`config.mk`:
```
export PLATFORM = ihp-sg13g2
export DESIGN_NAME = lift_floor_display
export DESIGN_NICKNAME = d
export VERILOG_FILES = /design/src/rtl/lift_disp_pkg.sv /design/src/rtl/lift_floor_display_bin2bcd.sv /design/src/rtl/lift_floor_display.sv
export SDC_FILE = /design/constraint.sdc
export NUM_CORES = 1
export LEC_CHECK = 0
export BUFFER_PORTS_ARGS = -buffer_cell sg13g2_buf_2
export CAP_MARGIN = 10
export CORE_MARGIN = 20
export CORE_UTILIZATION = 61
export DETAILED_ROUTE_END_ITERATION = 16
export PLACE_DENSITY = 0.8
export SETUP_SLACK_MARGIN = 0.2
export SKIP_LAST_GASP = 1
export SLEW_MARGIN = 25
export SYNTH_ARGS = -nofsm -noshare
export SYNTH_HDL_FRONTEND = slang
export SYNTH_HIERARCHICAL = 1
export SYNTH_SLANG_ARGS = --single-unit
```
`constraint.sdc`:
```
create_clock -name clk -period 2.5 [get_ports clk]
set_input_delay 0.125 -clock clk [delete_from_list [all_inputs] [get_ports clk]]
set_output_delay 0.125 -clock clk [all_outputs]
set_load 0.05 [all_outputs]
```
`src/rtl/lift_disp_pkg.sv`:
```
// Shared constants and helpers for the lift floor display.
// Latency: none (package of constants and a combinational helper).
// Backpressure: not applicable.
//
// Holds the seven-segment patterns (a = bit 6, active-high), the direction
// codes seen on the lift controller's direction bus, and a BCD-to-segment
// lookup used by the display scanner.
package lift_disp_pkg;

    localparam logic [6:0] SEG_DIGIT [0:9] = '{
        7'b1111110, // 0
        7'b0110000, // 1
        7'b1101101, // 2
        7'b1111001, // 3
        7'b0110011, // 4
        7'b1011011, // 5
        7'b1011111, // 6
        7'b1110000, // 7
        7'b1111111, // 8
        7'b1111011  // 9
    };
    localparam logic [6:0] SEG_BLANK = 7'b0000000;
    localparam logic [6:0] SEG_DASH  = 7'b0000001;

    typedef enum logic [1:0] {
        DIR_IDLE = 2'b00,
        DIR_UP   = 2'b01,
        DIR_DOWN = 2'b10,
        DIR_BAD  = 2'b11
    } dir_e;

    // Non-decimal codes never come out of the converter; blank them anyway.
    function automatic logic [6:0] seg_of_bcd(input logic [3:0] d);
        logic [6:0] seg;
        case (d)
            4'd0:    seg = SEG_DIGIT[0];
            4'd1:    seg = SEG_DIGIT[1];
            4'd2:    seg = SEG_DIGIT[2];
            4'd3:    seg = SEG_DIGIT[3];
            4'd4:    seg = SEG_DIGIT[4];
            4'd5:    seg = SEG_DIGIT[5];
            4'd6:    seg = SEG_DIGIT[6];
            4'd7:    seg = SEG_DIGIT[7];
            4'd8:    seg = SEG_DIGIT[8];
            4'd9:    seg = SEG_DIGIT[9];
            default: seg = SEG_BLANK;
        endcase
        return seg;
    endfunction

endpackage

```
`src/rtl/lift_floor_display_bin2bcd.sv`:
```
// Sequential double-dabble binary-to-BCD converter.
// Latency: start in cycle 0, done pulses in cycle IN_W with bcd valid.
// Backpressure: none; a start during a conversion restarts it.
//
// Ports: clk, rst_n (sync, active-low), start (1-cycle), bin (IN_W),
//        done (1-cycle), bcd (4*DIGITS, digit 0 in bits [3:0]).
module lift_bin2bcd_seq #(
    parameter int IN_W   = 4,
    parameter int DIGITS = 2
) (
    input  logic                  clk,
    input  logic                  rst_n,
    input  logic                  start,
    input  logic [IN_W-1:0]       bin,
    output logic                  done,
    output logic [4*DIGITS-1:0]   bcd
);
    import lift_disp_pkg::*;

    localparam int BCD_W = 4 * DIGITS;
    localparam int CNT_W = $clog2(IN_W + 1);

    logic [BCD_W-1:0] bcd_r;
    logic [IN_W-1:0]  sh_r;
    logic [CNT_W-1:0] cnt_r;

    // One iteration: add 3 to every BCD digit >= 5, then shift the whole
    // {bcd, binary} register left by one.
    function automatic logic [BCD_W+IN_W-1:0] dd_step(
        input logic [BCD_W-1:0] b,
        input logic [IN_W-1:0]  s
    );
        logic [BCD_W-1:0] adj;
        adj = b;
        for (int d = 0; d < DIGITS; d++) begin
            if (adj[4*d +: 4] >= 4'd5)
                adj[4*d +: 4] = adj[4*d +: 4] + 4'd3;
        end
        return {adj, s} << 1;
    endfunction

    // The first iteration happens on the start edge itself, so IN_W
    // iterations complete IN_W cycles after start.
    always_ff @(posedge clk) begin
        if (!rst_n) begin
            bcd_r <= '0;
            sh_r  <= '0;
            cnt_r <= '0;
            done  <= 1'b0;
        end else begin
            done <= 1'b0;
            if (start) begin
                {bcd_r, sh_r} <= dd_step('0, bin);
                cnt_r         <= CNT_W'(IN_W - 1);
                done          <= (IN_W == 1);
            end else if (cnt_r != '0) begin
                {bcd_r, sh_r} <= dd_step(bcd_r, sh_r);
                cnt_r         <= cnt_r - CNT_W'(1);
                done          <= (cnt_r == CNT_W'(1));
            end
        end
    end

    assign bcd = bcd_r;

endmodule

```
`src/rtl/lift_floor_display.sv`:
```
// Scanned seven-segment floor display with range check and direction arrow.
// Latency: floor_valid to new digits FLOOR_W+1 cycles; out-of-range dash 1 cycle.
// Backpressure: none; strobes during busy land in a one-deep overwrite register.
//
// Ports: clk, rst_n (sync, active-low), floor_bin/floor_valid (floor strobe),
//        direction (00 idle, 01 up, 10 down, 11 bad), door_open,
//        seg_a_to_g (a = bit 6), digit_en (one-hot, bit 0 = LSD), arrow
//        (bit 0 up, bit 1 down), busy, err. All outputs registered.
// Build option: define LIFT_DISP_BLINK_EN to blink the arrow while moving.
module lift_floor_display #(
    parameter  int NUM_FLOORS = 16,
    parameter  int NUM_DIGITS = 2,
    parameter  int SCAN_DIV   = 1000,
    parameter  int BLINK_DIV  = 250000,
    localparam int FLOOR_W    = $clog2(NUM_FLOORS)
) (
    input  logic                  clk,
    input  logic                  rst_n,
    input  logic [FLOOR_W-1:0]    floor_bin,
    input  logic                  floor_valid,
    input  logic [1:0]            direction,
    input  logic                  door_open,
    output logic [6:0]            seg_a_to_g,
    output logic [NUM_DIGITS-1:0] digit_en,
    output logic [1:0]            arrow,
    output logic                  busy,
    output logic                  err
);
    import lift_disp_pkg::*;

    localparam int BCD_W  = 4 * NUM_DIGITS;
    localparam int SCAN_W = $clog2(SCAN_DIV);
    localparam int IDX_W  = (NUM_DIGITS > 1) ? $clog2(NUM_DIGITS) : 1;
    localparam logic [FLOOR_W:0] FLOOR_LIMIT = (FLOOR_W + 1)'(NUM_FLOORS);

    // ---------------- capture / pending ----------------
    logic [FLOOR_W-1:0] pend_val;
    logic               pend_vld;
    logic [FLOOR_W-1:0] cap_val;
    logic               cap_vld, cap_bad, conv_start, pend_load;
    logic               conv_done;
    logic [BCD_W-1:0]   conv_bcd;
    logic [BCD_W-1:0]   shown, shown_nxt;
    logic               err_nxt;

    // A waiting pending value takes priority over a fresh strobe; a strobe
    // arriving in that same cycle simply refills the pending slot.
    assign cap_vld    = !busy && (pend_vld || floor_valid);
    assign cap_val    = pend_vld ? pend_val : floor_bin;
    assign cap_bad    = ({1'b0, cap_val} >= FLOOR_LIMIT);
    assign conv_start = cap_vld && !cap_bad;
    assign pend_load  = floor_valid && (busy || pend_vld);
    assign err_nxt    = cap_vld ? cap_bad : err;
    assign shown_nxt  = conv_done ? conv_bcd : shown;

    lift_bin2bcd_seq #(
        .IN_W   (FLOOR_W),
        .DIGITS (NUM_DIGITS)
    ) u_bin2bcd (
        .clk   (clk),
        .rst_n (rst_n),
        .start (conv_start),
        .bin   (cap_val),
        .done  (conv_done),
        .bcd   (conv_bcd)
    );

    // ---------------- scan ----------------
    logic [SCAN_W-1:0]     scan_cnt;
    logic [IDX_W-1:0]      idx, idx_nxt;
    logic                  scan_wrap;
    logic [NUM_DIGITS-1:0] digit_en_nxt;
    logic [6:0]            seg_nxt;
    logic [3:0]            cur_dig;
    logic                  cur_blank, higher_zero;

    assign scan_wrap = (scan_cnt == SCAN_W'(SCAN_DIV - 1));

    always_comb begin
        idx_nxt = idx;
        if (scan_wrap)
            idx_nxt = (idx == IDX_W'(NUM_DIGITS - 1)) ? '0 : idx + IDX_W'(1);
    end

    // Segments are computed from next-state values so that the registered
    // seg_a_to_g always matches the registered digit_en.
    always_comb begin
        digit_en_nxt = '0;
        cur_dig      = 4'd0;
        cur_blank    = 1'b0;
        higher_zero  = 1'b1;
        for (int j = NUM_DIGITS - 1; j >= 0; j--) begin
            higher_zero = higher_zero && (shown_nxt[4*j +: 4] == 4'd0);
            if (IDX_W'(j) == idx_nxt) begin
                digit_en_nxt[j] = 1'b1;
                cur_dig         = shown_nxt[4*j +: 4];
                cur_blank       = higher_zero && (j != 0);
            end
        end
        if (err_nxt)
            seg_nxt = SEG_DASH;
        else if (cur_blank)
            seg_nxt = SEG_BLANK;
        else
            seg_nxt = seg_of_bcd(cur_dig);
    end

    // ---------------- arrow ----------------
    logic       blink_on;
    logic [1:0] arrow_nxt;

`ifdef LIFT_DISP_BLINK_EN
    localparam int BLINK_W = $clog2(BLINK_DIV);
    logic [BLINK_W-1:0] blink_cnt;
    logic               blink_ph;

    // Free-running; direction changes do not restart the phase.
    always_ff @(posedge clk) begin
        if (!rst_n) begin
            blink_cnt <= '0;
            blink_ph  <= 1'b1;
        end else if (blink_cnt == BLINK_W'(BLINK_DIV - 1)) begin
            blink_cnt <= '0;
            blink_ph  <= !blink_ph;
        end else begin
            blink_cnt <= blink_cnt + BLINK_W'(1);
        end
    end
    assign blink_on = blink_ph;
`else
    assign blink_on = 1'b1;
`endif

    always_comb begin
        arrow_nxt = 2'b00;
        if (direction == DIR_UP || direction == DIR_DOWN)
            arrow_nxt = (door_open || blink_on) ? direction : 2'b00;
    end

    // ---------------- state and output registers ----------------
    always_ff @(posedge clk) begin
        if (!rst_n) begin
            pend_val   <= '0;
            pend_vld   <= 1'b0;
            shown      <= '0;
            busy       <= 1'b0;
            err        <= 1'b0;
            scan_cnt   <= '0;
            idx        <= '0;
            seg_a_to_g <= SEG_DIGIT[0];
            digit_en   <= NUM_DIGITS'(1);
            arrow      <= 2'b00;
        end else begin
            if (pend_load) begin
                pend_val <= floor_bin;
                pend_vld <= 1'b1;
            end else if (cap_vld) begin
                pend_vld <= 1'b0;
            end
            if (conv_start)
                busy <= 1'b1;
            else if (conv_done)
                busy <= 1'b0;
            err        <= err_nxt;
            shown      <= shown_nxt;
            scan_cnt   <= scan_wrap ? '0 : scan_cnt + SCAN_W'(1);
            idx        <= idx_nxt;
            seg_a_to_g <= seg_nxt;
            digit_en   <= digit_en_nxt;
            arrow      <= arrow_nxt;
        end
    end

endmodule

```
---- Yosys cells after proc, flatten, opt, wreduce, memory -nomap -nowiden ----
Memory sizes are Yosys's and may differ from the RTL's.
Cells that the tools add are included.
storage, ports and cells
  register bits after elaboration ......... 52
  bits in latches ......................... 0
  memory bits (writable) .................. 0
  bits in read-only memories .............. 112
  word-level logic and storage cells ...... 68
  memories kept ........................... 1
memories
  memory            words  bits a word  read ports  clocked after Yosys merged registers in  wr ports  line                 source
  (name not given)  16     7            1           0                                        0         lift_disp_pkg.sv:35  case (d)
cells by class
  add/subtract/negate cells ............... 5
  $mul .................................... 0
  div/mod/pow operators ................... 0
  $lt $le $gt $ge ......................... 2
  equal/unequal tests ..................... 4
  shifts and indexed selects .............. 0
  multiplexer cells ....................... 23
  bitwise logic cells ..................... 2
  reductions and logical operators ........ 15
operators with widths
  cell                   count
  $mux 4                 5
  $mux 7                 2
  $mux 1                 12
  $add 10x1->10 const B  1
  $eq 10x10->1 const B   1
  $ge 4x3->1 const B     2
  $mux 8                 1
  $reduce_bool 2->1      3
  $add 4x2->4 const B    1
  $logic_not 4->1        1
  $mux 2                 2
  $reduce_or 2->1        2
  $add 3x2->3 const B    1
  $eq 3x1->1 const B     1
  $logic_or 1x1->1       3
  $mux 3                 1
  $reduce_bool 3->1      1
  $reduce_or 3->1        1
  $sub 3x1->3 const B    1
  $eq 2x1->1 const B     1
  $eq 2x2->1 const B     1
  $logic_and 1x1->1      2
  $not 1->1              2
  $reduce_and 2->1       1
  other kinds (2)        2

---- Logic depth before layout (Yosys ltp) ----
Gate-level depths: netlist of the first run.
An unclocked memory read counts as a cell.
  word-level depth ........................ 7
  gate-level depth with buffers ........... 8
  mapped depth without buffers ............ 7

---- Hierarchy ----
Netlist of the first run, hierarchy kept.
by module, submodules not included
  module              times used  cells each  area an instance (um2)
  lift_floor_display  1           211         3583.4
  lift_bin2bcd_seq    1           87          1404.3

---- Worst setup path before layout of the first run ----
No wires, ideal clock.
  path type ............................... reg2reg
  from .................................... register scan_cnt[0]
  to ...................................... register seg_a_to_g[1]
  arrival time ............................ 1.230 ns
  required time ........................... 2.362 ns
  setup slack ............................. 1.132 ns
  stages on the path, launching flop included .. 7
  buffers on the path ..................... 0
  period minus slack after synthesis ...... 1.368 ns
  path through ............................ dfrbpq_1 nand3_1 nor4_2 xnor2_1 o21ai_1 a21o_1 a221oi_1
between the ends
  cells in the longest elaborated chain, start to end .. 6
  elaborated cells on any way between the ends .. 7
RTL lines
  element                 line                       source
  from (decl)             lift_floor_display.sv:69   logic [SCAN_W-1:0] scan_cnt;
  from (signal assigned)  lift_floor_display.sv:166  scan_cnt <= scan_wrap ? '0 : scan_cnt + SCAN_W'(1);
  $eq 10x10->1 (*)        lift_floor_display.sv:77   assign scan_wrap = (scan_cnt == SCAN_W'(SCAN_DIV - 1));
  $mux 1 (*)              lift_floor_display.sv:81   if (scan_wrap)
  $mux 4                  lift_floor_display.sv:94   if (IDX_W'(j) == idx_nxt) begin
  $mem_v2 16x7            -
  $mux 7 (*)              lift_floor_display.sv:102  else if (cur_blank)
  $mux 7 (*)              lift_floor_display.sv:100  if (err_nxt)
  to (signal assigned)    lift_floor_display.sv:150  seg_a_to_g <= SEG_DIGIT[0];
  to (signal assigned)    lift_floor_display.sv:168  seg_a_to_g <= seg_nxt;
  to (decl)               lift_floor_display.sv:23   output logic [6:0] seg_a_to_g,
Every way passes the cells marked *; elsewhere a longest branch is shown, timed or not.
A chain may end at the register's enable or synchronous reset.

---- Worst setup path in the final report of the first run ----
  from .................................... register scan_cnt[0]
  to ...................................... register seg_a_to_g[6]
The elaborated chain is that of the path after synthesis.

==> run metrics, run 1 <==
outcome=finished, final reports clean; cell at the slowest stage of the critical path=sg13g2_xor2_1; clock buffers created by TritonCTS=9; pins over their fanout limit=0; data arrival time of the worst path=~1.7 ns; H-tree levels=3; CTS root buffer=sg13g2_buf_4; number of different library cells in the post-synthesis netlist=34; class of the most critical hold timing path=primary input to register; Remaining Overflow, GRT=0; Die Span X=around 130 um; initial DRC count=114; end of the worst register-to-register path=seg_a_to_g[6]; end point of the most critical hold path=arrow[0]; dominant cell type by area after synthesis=sg13g2_dfrbpq_1; startpoint of the worst-slack reg-to-reg timing path=scan_cnt[0]; startpoint of the lowest-slack hold path=direction[0]; number of filler cells placed in the layout=360; Final setup viols=0; count of input and output buffers=21; die footprint=0.0170 sq mm; number of global-route vias before repair=approximately 2200; reg-to-reg slack, setup=approximately 0.85 ns; crit-path most repeated cell=sg13g2_a221oi_1; sequential cell fraction of total power=~70%; actual transition at the worst max-transition pin=0.297 ns; Combinational Power Share=8.8%; global routing usage summed across all routing layers=6.36%; utilization after layout=72.9%; area grow syn2layout=14.7%; routed length per placed instance=19.0 um; R2R depth=7; number of max-cap violations=0; Worst-Skew Late Latency=approximately 0.24 ns; delay of the slowest cell on the worst path=0.27 ns; antenna diode count=0; Metal2 routed wirelength after detailed routing=approximately 4.2 mm; total count of hold-check failures in the final report=0; Post-synth top cells=sg13g2_dfrbpq_1 (51), sg13g2_nor2_1 (30), sg13g2_o21ai_1 (28); fraction of layout instances using a drive strength above 1=9.54%; period utilisation layout=65.9%; overall power of the completed layout=1.60 mW; PwrDens=~280 mW/mm^2; share of total power consumed by net switching=17.5%; Clk pwr share=19.7%; total negative slack for setup checks=0 ns; maximum vdd drop=4.82 mV; last weighted congestion value of the routability-driven placer=around 0.5; number of top-level pins=23; number of cells on the worst hold path=3; final max-slew violation count=0; most instantiated library cell after synthesis=sg13g2_dfrbpq_1; placed wire-length estimate=5.55 mm; Std-Cell Rows=23; Die Ht=130 um; clock edge transition at the registers on the reported setup and hold paths=0.05 ns; static leakage=157 nW; remaining routing DRC violations=0; number of nets with antenna violations after detailed routing=0; initial antenna violation count=0; Gate Count Post-Synth=298; CTS tree=built; top_reg_cell synth=sg13g2_dfrbpq_1; Netlist Area Pre-Place=0.00499 sq mm; category of the most critical setup path=register to register; internal power=1.32 mW; element type at the critical path start=register; kind of cell with the highest combined delay on the critical path=simple AND/OR/NAND/NOR gates; clock period minus worst slack=approximately 1.6 ns; mean instance size in the synthesized netlist=16.7 sq um; critical path cell sequence=nand3_1 -> nor4_2 -> xor2_1 -> buf_1 -> mux2_1 -> a221oi_1 -> a221oi_1; RSZ-0062 raised after global routing=no; upper clock frequency limit=0.607 GHz; standard cell core area=0.00785 sq mm; type of destination of the critical path=register; number of tap instances=0; Metal3 wire len=3.00 mm; total number of clock tree sinks=51; combined buffer and inverter count along the critical path=1; Crit path required time=roughly 2.6 ns; first-pass GRT wire length=12.7 mm; Yosys warnings=4; skew final=between 0.008 and 0.009 ns; Slew HR=between 80% and 90%; Psw=281 uW; via total after detailed routing=2171; number of iterations in the first detailed-routing pass=4; sequential share of the synthesized area=between 50% and 60%; Metal4 layer wire length in the routed design=182 um; final net count=395; Synth area leaders=sg13g2_dfrbpq_1 (50%), sg13g2_mux2_1 (7.6%), sg13g2_o21ai_1 (5.1%); effective utilization at floorplan=about 64%; highest net fanout along the worst path=6; Routed Wire Length=about 7.4 mm; Synth top area share=50.1%; clock tree buffer depth=2; number of flip-flops and latches in the synthesized netlist=51; Via-to-Cell Ratio=5.60; largest net degree at the start of global routing=9
cell usage in the layout, fill, tap and decap left out, types with 16 or more instances in the layout:
cell type | synthesis | layout
sg13g2_a21oi_1 | 20 | 20
sg13g2_buf_1 | 12 | 19
sg13g2_buf_2 | 0 | 21
sg13g2_dfrbpq_1 | 51 | 51
sg13g2_inv_1 | 15 | 20
sg13g2_mux2_1 | 21 | 21
sg13g2_nor2_1 | 30 | 30
sg13g2_nor3_1 | 16 | 16
sg13g2_o21ai_1 | 28 | 28
sg13g2_tiehi | 2 | 51
registers in the layout, summed over array words and instances (netlist names):
register and cells:
pend_vld 1, arrow 2, u_bin2bcd/sh_r 3, digit_en 2, scan_cnt 10, busy 1, u_bin2bcd/done 1, seg_a_to_g 7
u_bin2bcd/bcd 8, err 1, pend_val 4, u_bin2bcd/cnt_r 3, shown 8
how the worst max path moves through the flow:
| stage | cells past startpoint | slack, ns | start | to |
|---|---|---|---|---|
| after floorplan | 6 | 1.13 | scan_cnt[0] | seg_a_to_g[1] |
| after global placement | 7 | 0.89 | scan_cnt[0] | seg_a_to_g[6] |
| after detailed placement | 7 | 0.86 | scan_cnt[0] | seg_a_to_g[6] |
| after CTS | 7 | 0.84 | scan_cnt[0] | seg_a_to_g[6] |
| after global routing | 7 | 0.71 | scan_cnt[0] | seg_a_to_g[6] |
| final | 7 | 0.85 | scan_cnt[0] | seg_a_to_g[6] |
worst min-delay path, stage by stage:
cell	delay, ns
sg13g2_buf_2	0.06
sg13g2_inv_1	0.04
sg13g2_nor3_1	0.04
timing repair:
item	4_1_cts	5_1_grt
hold buffers	1	0
resized for setup	0	0
setup buffers	0	0
hold endpoints to repair	1	0
power groups by stage:
stage | logic [mW] | clock network [mW] | registers (mW)
after floorplan | 0.100 | 0 | 1.16
after global placement | 0.134 | 0 | 1.16
after detailed placement | 0.137 | 0 | 1.16
after CTS | 0.139 | 0.326 | 1.14
after global routing | 0.158 | 0.349 | 1.15
final | 0.141 | 0.315 | 1.14
metrics by stage:
stage	std cells	worst slack (ns)	hold slack (ns)	area (sq um)
finish	388	0.852	0.0550	5720
global route	388	0.708	0.0369	5720
CTS	388	0.841	0.0391	5720
detailed placement	373	0.858	0.246	5550
global placement	373	0.892	0.247	5550
floorplan	347	1.13	0.180	5340
per-layer routing:
metal | share of wire (%) | track usage (%)
Metal2 | 57 | 17.7
Metal3 | 41 | 8.95
Metal4 | 2.5 | 0
Metal5 | 0 | 0
layout make-up:
cell class / instances / area (sq um) / share of cell area [%]
clock buffers: 9 / 131 / 2.28
tie cells: 51 / 370 / 6.47
flip-flops and latches: 51 / 2500 / 43.7
repair buffers: 41 / 345 / 6.03
clock inverters: 5 / 27.2 / 0.476
multi-input cells: 215 / 2260 / 39.5
inverters: 16 / 88.9 / 1.55
kinds of logic (layout without fill, tap and decap cells):
group / after synthesis / after routing / share of synthesized area, %
multiplexers: 21 / 21 / 7.64
AND/OR/NAND/NOR: 119 / 119 / 21.3
flip-flops: 51 / 51 / 50.1
buffers and inverters: 30 / 71 / 4.29
other: 2 / 51 / 0.291
XOR/XNOR: 16 / 16 / 4.66
AO/OA/AOI/OAI: 59 / 59 / 11.7
No activity file was read; power rests on OpenSTA's default activity.
==> inputs of run 2 (changes only) <==
--- a/config.mk
+++ b/config.mk
@@ -5,12 +5,13 @@
 export SDC_FILE = /design/constraint.sdc
 export NUM_CORES = 1
 export LEC_CHECK = 0
+export ABC_AREA = 1
 export BUFFER_PORTS_ARGS = -buffer_cell sg13g2_buf_2
 export CAP_MARGIN = 10
 export CORE_MARGIN = 20
-export CORE_UTILIZATION = 61
+export CORE_UTILIZATION = 59
 export DETAILED_ROUTE_END_ITERATION = 16
-export PLACE_DENSITY = 0.8
+export PLACE_DENSITY = 0.79
 export SETUP_SLACK_MARGIN = 0.2
 export SKIP_LAST_GASP = 1
 export SLEW_MARGIN = 25
==> constraint.sdc (replaced) <==
create_clock -name clk -period 1.6 [get_ports clk]
set_input_delay 0.08 -clock clk [delete_from_list [all_inputs] [get_ports clk]]
set_output_delay 0.08 -clock clk [all_outputs]
set_load 0.05 [all_outputs]
==> run metrics, run 2 <==
largest reg by FF count=scan_cnt; number of nets with antenna violations after detailed routing=0; Die Span X=between 100 and 150 um; post-placement worst setup slack=just over 0.06 ns; Remaining Overflow, GRT=0; most instantiated library cell after synthesis=sg13g2_dfrbpq_1; effective utilization at floorplan=63.1%; Final setup viols=0; category of the most critical setup path=register to register; RSZ-0062 raised after global routing=yes; total negative slack for setup checks=0 ns; top library cells by usage in the layout, fill and taps aside=sg13g2_tiehi (51), sg13g2_dfrbpq_1 (45), sg13g2_nor2_1 (43); die footprint=0.0165 sq mm; number of top-level pins=23; total count of hold-check failures in the final report=0; skew final=0.00623 ns; final net count=around 420; fraction of layout instances using a drive strength above 1=around 16%; mean instance size in the synthesized netlist=roughly 15 sq um; area grow syn2layout=19.4%; antenna diode count=0; end of the worst register-to-register path=seg_a_to_g[6]; maximum vdd drop=~2.7 mV; initial DRC count=114; number of global-route vias before repair=2072; count of input and output buffers=21; number of different library cells in the post-synthesis netlist=22; final max-slew violation count=0; actual transition at the worst max-transition pin=0.205 ns; static leakage=141 nW; CTS root buffer=sg13g2_buf_4; top_reg_cell synth=sg13g2_dfrbpq_1; R2R depth=13; crit-path most repeated cell=sg13g2_nand2_2; crit path setup slack, layout=0.223 ns; Netlist Area Pre-Place=~0.0046 sq mm; standard cell core area=0.00734 sq mm; clock tree buffer depth=2; largest net degree at the start of global routing=9; cell at the slowest stage of the critical path=sg13g2_dfrbpq_1; startpoint of the lowest-slack hold path=rst_n; class of the most critical hold timing path=primary input to register; remaining routing DRC violations=0; type of destination of the critical path=register; data arrival time of the worst path=1.49 ns; Synth top area share=53.9%; via total after detailed routing=2149; number of filler cells placed in the layout=328; number of flip-flops and latches in the synthesized netlist=51; end point of the most critical hold path=u_bin2bcd/sh_r[3]; period utilisation layout=86.1%; PwrDens=493 mW/mm^2; Worst-Skew Late Latency=0.23 ns; number of tap instances=0; most common cell after layout, fill and taps aside=sg13g2_tiehi; Via-to-Cell Ratio=5.18; max reg flops=10; startpoint of the worst-slack reg-to-reg timing path=scan_cnt[3]; number of iterations in the first detailed-routing pass=4; Slew HR=91.8%; Yosys warnings=4; reg-to-reg slack, setup=0.22 ns; total number of clock tree sinks=51; routed length per placed instance=17.3 um; clock period minus worst slack=1.38 ns; placed wire-length estimate=5.34 mm; last weighted congestion value of the routability-driven placer=roughly 0.47; utilization after layout=75.3%; H-tree levels=3; Gate Count Post-Synth=around 310; Routed Wire Length=between 7 and 8 mm; Post-synth top cells=sg13g2_dfrbpq_1 (51), sg13g2_nor2_1 (47), sg13g2_nand2_1 (43); Crit path required time=~1.7 ns; upper clock frequency limit=0.726 GHz; CTS tree=built; Die Ht=129 um; clock edge transition at the registers on the reported setup and hold paths=roughly 0.05 ns; kind of cell with the highest combined delay on the critical path=simple AND/OR/NAND/NOR gates; number of max-cap violations=0; global routing usage summed across all routing layers=between 6 and 7%; element type at the critical path start=register; Synth area leaders=sg13g2_dfrbpq_1 (54%), sg13g2_nor2_1 (7.4%), sg13g2_nand2_1 (6.7%); pins over their fanout limit=0; critical path cell sequence=inv_1 -> nand2_1 -> nor2_2 -> nand2_2 -> nand2_2 -> nand2_2 -> nand2b_1 -> nand2_2 -> nor2_2 -> buf_1 -> nand2b_1 -> nand3_1 -> nand2_1; initial antenna violation count=0; clock buffers created by TritonCTS=9; sequential share of the synthesized area=53.9%; delay of the slowest cell on the worst path=0.20 ns; Std-Cell Rows=22; outcome=finished, final reports clean; number of cells on the worst hold path=3; first-pass GRT wire length=11.7 mm; highest net fanout along the worst path=8; combined buffer and inverter count along the critical path=2; dominant cell type by area after synthesis=sg13g2_dfrbpq_1
## run 2: final cells by class
type | count | area, sq um | area share, %
Clock buffer | 9 | 131 | 2.36
Sequential cell | 51 | 2510 | 45.4
Inverter | 39 | 220 | 3.97
Multi-Input combinational cell | 214 | 1870 | 33.8
Tie cell | 51 | 370 | 6.69
Timing Repair Buffer | 46 | 403 | 7.28
Clock inverter | 5 | 27.2 | 0.492
## run 2: what timing repair did
action                                  4_1_cts  5_1_grt
hold buffers                                  2        0
pin swaps                                     2       10
endpoints found under the setup margin        7        9
setup buffers                                 6        6
gates resized for setup                       2       20
hold endpoints to repair                      2        0
## run 2: worst min-delay path, delay by kind of cell
| kind | cells | cell delay (ns) |
|---|---|---|
| compound gates | 1 | 0.04 |
| buf+inv | 2 | 0.13 |
## run 2: how the worst max path moves through the flow
stage,to,depth (start not counted),slack [ns],from
after floorplan,seg_a_to_g[2],9,0.32,scan_cnt[0]
after global placement,seg_a_to_g[4],9,0.16,scan_cnt[0]
after detailed placement,seg_a_to_g[4],9,0.06,scan_cnt[0]
after CTS,seg_a_to_g[5],9,0.21,u_bin2bcd/done
after global routing,seg_a_to_g[6],13,0.14,scan_cnt[3]
final,seg_a_to_g[6],13,0.22,scan_cnt[3]
## run 2: report_power, final
group / internal (mW) / switching [mW]
Clock: 0.217 / 0.273
Sequential: 1.82 / 0.0344
Combinational: 0.131 / 0.250
## run 2: metal layers
metal	track usage [%]	routed length, um	vias up
Metal1	-	-	1187
Metal2	17.7	4280	918
Metal4	0.173	260	0
Metal3	8.54	2650	44
Metal5	0	0	-
## run 2: cells by family (layout without fill, tap and decap cells)
logic type,count (synthesis),in the layout,share of synthesized area (%)
compound gates,53,53,10.7
buf+inv,47,99,6.42
flops,51,51,53.9
other cells,2,51,0.313
simple gates,161,161,28.6
## run 2: stage by stage
stage                     std cells  hold slack [ns]  cell area (sq um)  power [mW]
after floorplan                 363            0.167               4990        2.15
after global placement          387            0.240               5180        2.22
after detailed placement        387            0.242               5180        2.23
after CTS                       409           0.0307               5430        2.72
after global routing            415           0.0249               5530        2.84
final                           415           0.0422               5530        2.72
==> inputs of run 3 (changes only) <==
--- a/config.mk
+++ b/config.mk
@@ -9,9 +9,10 @@
 export BUFFER_PORTS_ARGS = -buffer_cell sg13g2_buf_2
 export CAP_MARGIN = 10
 export CORE_MARGIN = 20
-export CORE_UTILIZATION = 59
+export CORE_UTILIZATION = 60
+export CTS_BUF_LIST = sg13g2_buf_2
 export DETAILED_ROUTE_END_ITERATION = 16
-export PLACE_DENSITY = 0.79
+export PLACE_DENSITY = 0.8
 export SETUP_SLACK_MARGIN = 0.2
 export SKIP_LAST_GASP = 1
 export SLEW_MARGIN = 25
==> run metrics, run 3 (synthesis gave the netlist of run 2 again) <==
Die Span X=128 um; number of iterations in the first detailed-routing pass=4; upper clock frequency limit=0.747 GHz; startpoint of the worst-slack reg-to-reg timing path=scan_cnt[1]; number of tap instances=0; initial antenna violation count=0; die footprint=0.0163 sq mm; effective utilization at floorplan=63.8%; last weighted congestion value of the routability-driven placer=around 0.47; clock edge transition at the registers on the reported setup and hold paths=0.08 ns; period utilisation layout=between 80% and 90%; number of top-level pins=23; Crit path required time=1.74 ns; end of the worst register-to-register path=seg_a_to_g[4]; remaining routing DRC violations=0; fraction of layout instances using a drive strength above 1=15.8%; actual transition at the worst max-transition pin=0.189 ns; global routing usage summed across all routing layers=under 10%; placed instance area=0.00517 sq mm; Die Ht=128 um; largest reg by FF count=scan_cnt; maximum vdd drop=3.90 mV; Metal2 routed wirelength after detailed routing=4.15 mm; number of nets with antenna violations after detailed routing=0; category of the most critical setup path=register to register; highest net fanout along the worst path=5; Metal3 wire len=2.63 mm; Slew HR=92.4%; number of cells on the worst hold path=3; Remaining Overflow, GRT=0; CTS tree=built; critical path cell sequence=nand3_1 -> nor2_2 -> nand3_1 -> buf_4 -> nand3_1 -> nand2_2 -> nor2_2 -> nor2_2 -> nor2b_2 -> a21o_1; delay of the slowest cell on the worst path=0.21 ns; data arrival time of the worst path=1.48 ns; PwrDens=~470 mW/mm^2; end point of the most critical hold path=pend_val[2]; antenna diode count=0; clock buffers created by TritonCTS=9; total number of clock tree sinks=51; reg-to-reg slack, setup=roughly 0.26 ns; cell at the slowest stage of the critical path=sg13g2_dfrbpq_2; area grow syn2layout=19.6%; startpoint of the lowest-slack hold path=floor_bin[2]; clock period minus worst slack=between 1 and 1.5 ns; class of the most critical hold timing path=primary input to register; top library cells by usage in the layout, fill and taps aside=sg13g2_tiehi (51), sg13g2_dfrbpq_1 (46), sg13g2_nor2_1 (43); count of input and output buffers=21; final net count=between 400 and 500; pins over their fanout limit=0; type of destination of the critical path=register; skew final=a little under 0.007 ns; largest net degree at the start of global routing=9; outcome=finished, final reports clean; clock tree buffer depth=2; Routed Wire Length=7.24 mm; CTS root buffer=sg13g2_buf_2; first-pass GRT wire length=11.7 mm; Final setup viols=0; most common cell after layout, fill and taps aside=sg13g2_tiehi; Via-to-Cell Ratio=approximately 5.2; Std-Cell Rows=22; R2R depth=10; total count of hold-check failures in the final report=0; RSZ-0062 raised after global routing=yes; placed wire-length estimate=5.22 mm; Worst-Skew Late Latency=0.25 ns; total negative slack for setup checks=0 ns; routed length per placed instance=17.3 um; initial DRC count=100; max reg flops=10; final max-slew violation count=0; H-tree levels=3; standard cell core area=0.00726 sq mm; Layout Cell Area excl Fill=0.00554 sq mm; top routing layer used=Metal4; element type at the critical path start=register; number of max-cap violations=0; number of global-route vias before repair=2047; static leakage=135 nW; via total after detailed routing=between 2000 and 2500; Metal4 layer wire length in the routed design=about 460 um
run 3: metrics by stage:
step | hold slack (ns) | utilization, % | cells | worst slack (ns) | power, mW
after floorplan | 0.167 | - | 363 | 0.321 | 2.15
after global placement | 0.239 | 71.2 | 386 | 0.164 | 2.21
after detailed placement | 0.242 | 71.2 | 386 | 0.0981 | 2.23
after CTS | 0.00138 | 74.1 | 408 | 0.183 | 2.60
after global routing | 0.0159 | 76.2 | 419 | 0.136 | 2.71
final | 0.0429 | 76.2 | 419 | 0.261 | 2.60
run 3: power breakdown:
group	internal [mW]	switching, mW	total (mW)
combinational	0.134	0.250	0.385
clock	0.121	0.254	0.375
sequential	1.81	0.0337	1.84
run 3: timing repair:
| action | in CTS | in global routing |
|---|---|---|
| hold endpoints to repair | 2 | 5 |
| endpoints found under the setup margin | 7 | 9 |
| gates cloned | 0 | 0 |
| pin swaps | 1 | 7 |
| resized for setup | 2 | 19 |
| setup buffers | 5 | 9 |
| hold buffers | 3 | 2 |
run 3: cell type report:
type | count | area (sq um)
clock buffers | 9 | 81.6
tie cells | 51 | 370
flip-flops and latches | 51 | 2510
multi-input cells | 214 | 1880
repair buffers | 50 | 457
fillers | 318 | 1730
clock inverters | 5 | 27.2
inverters | 39 | 218
run 3: worst max-delay path by stage:
stage / startpoint / endpoint / cells after the start
floorplan: scan_cnt[0] / seg_a_to_g[2] / 9
global placement: scan_cnt[0] / seg_a_to_g[4] / 9
detailed placement: scan_cnt[0] / seg_a_to_g[5] / 11
CTS: scan_cnt[0] / seg_a_to_g[5] / 11
global route: scan_cnt[0] / seg_a_to_g[5] / 11
finish: scan_cnt[1] / seg_a_to_g[4] / 10
run 3: metal layers:
| layer | GRT usage (%) | up-vias |
|---|---|---|
| Metal1 | - | 1194 |
| Metal2 | 18.8 | 924 |
| Metal3 | 7.86 | 67 |
| Metal4 | 0 | 0 |
| Metal5 | 0 | - |
run 3: worst max-delay path, delay by kind of cell, from the launching register on:
family                 cells  cell delay (ns)
DFF                        1             0.21
buffers and inverters      1             0.13
and+or+nand+nor            8             0.76
AOI/OAI and AO/OA          1             0.12
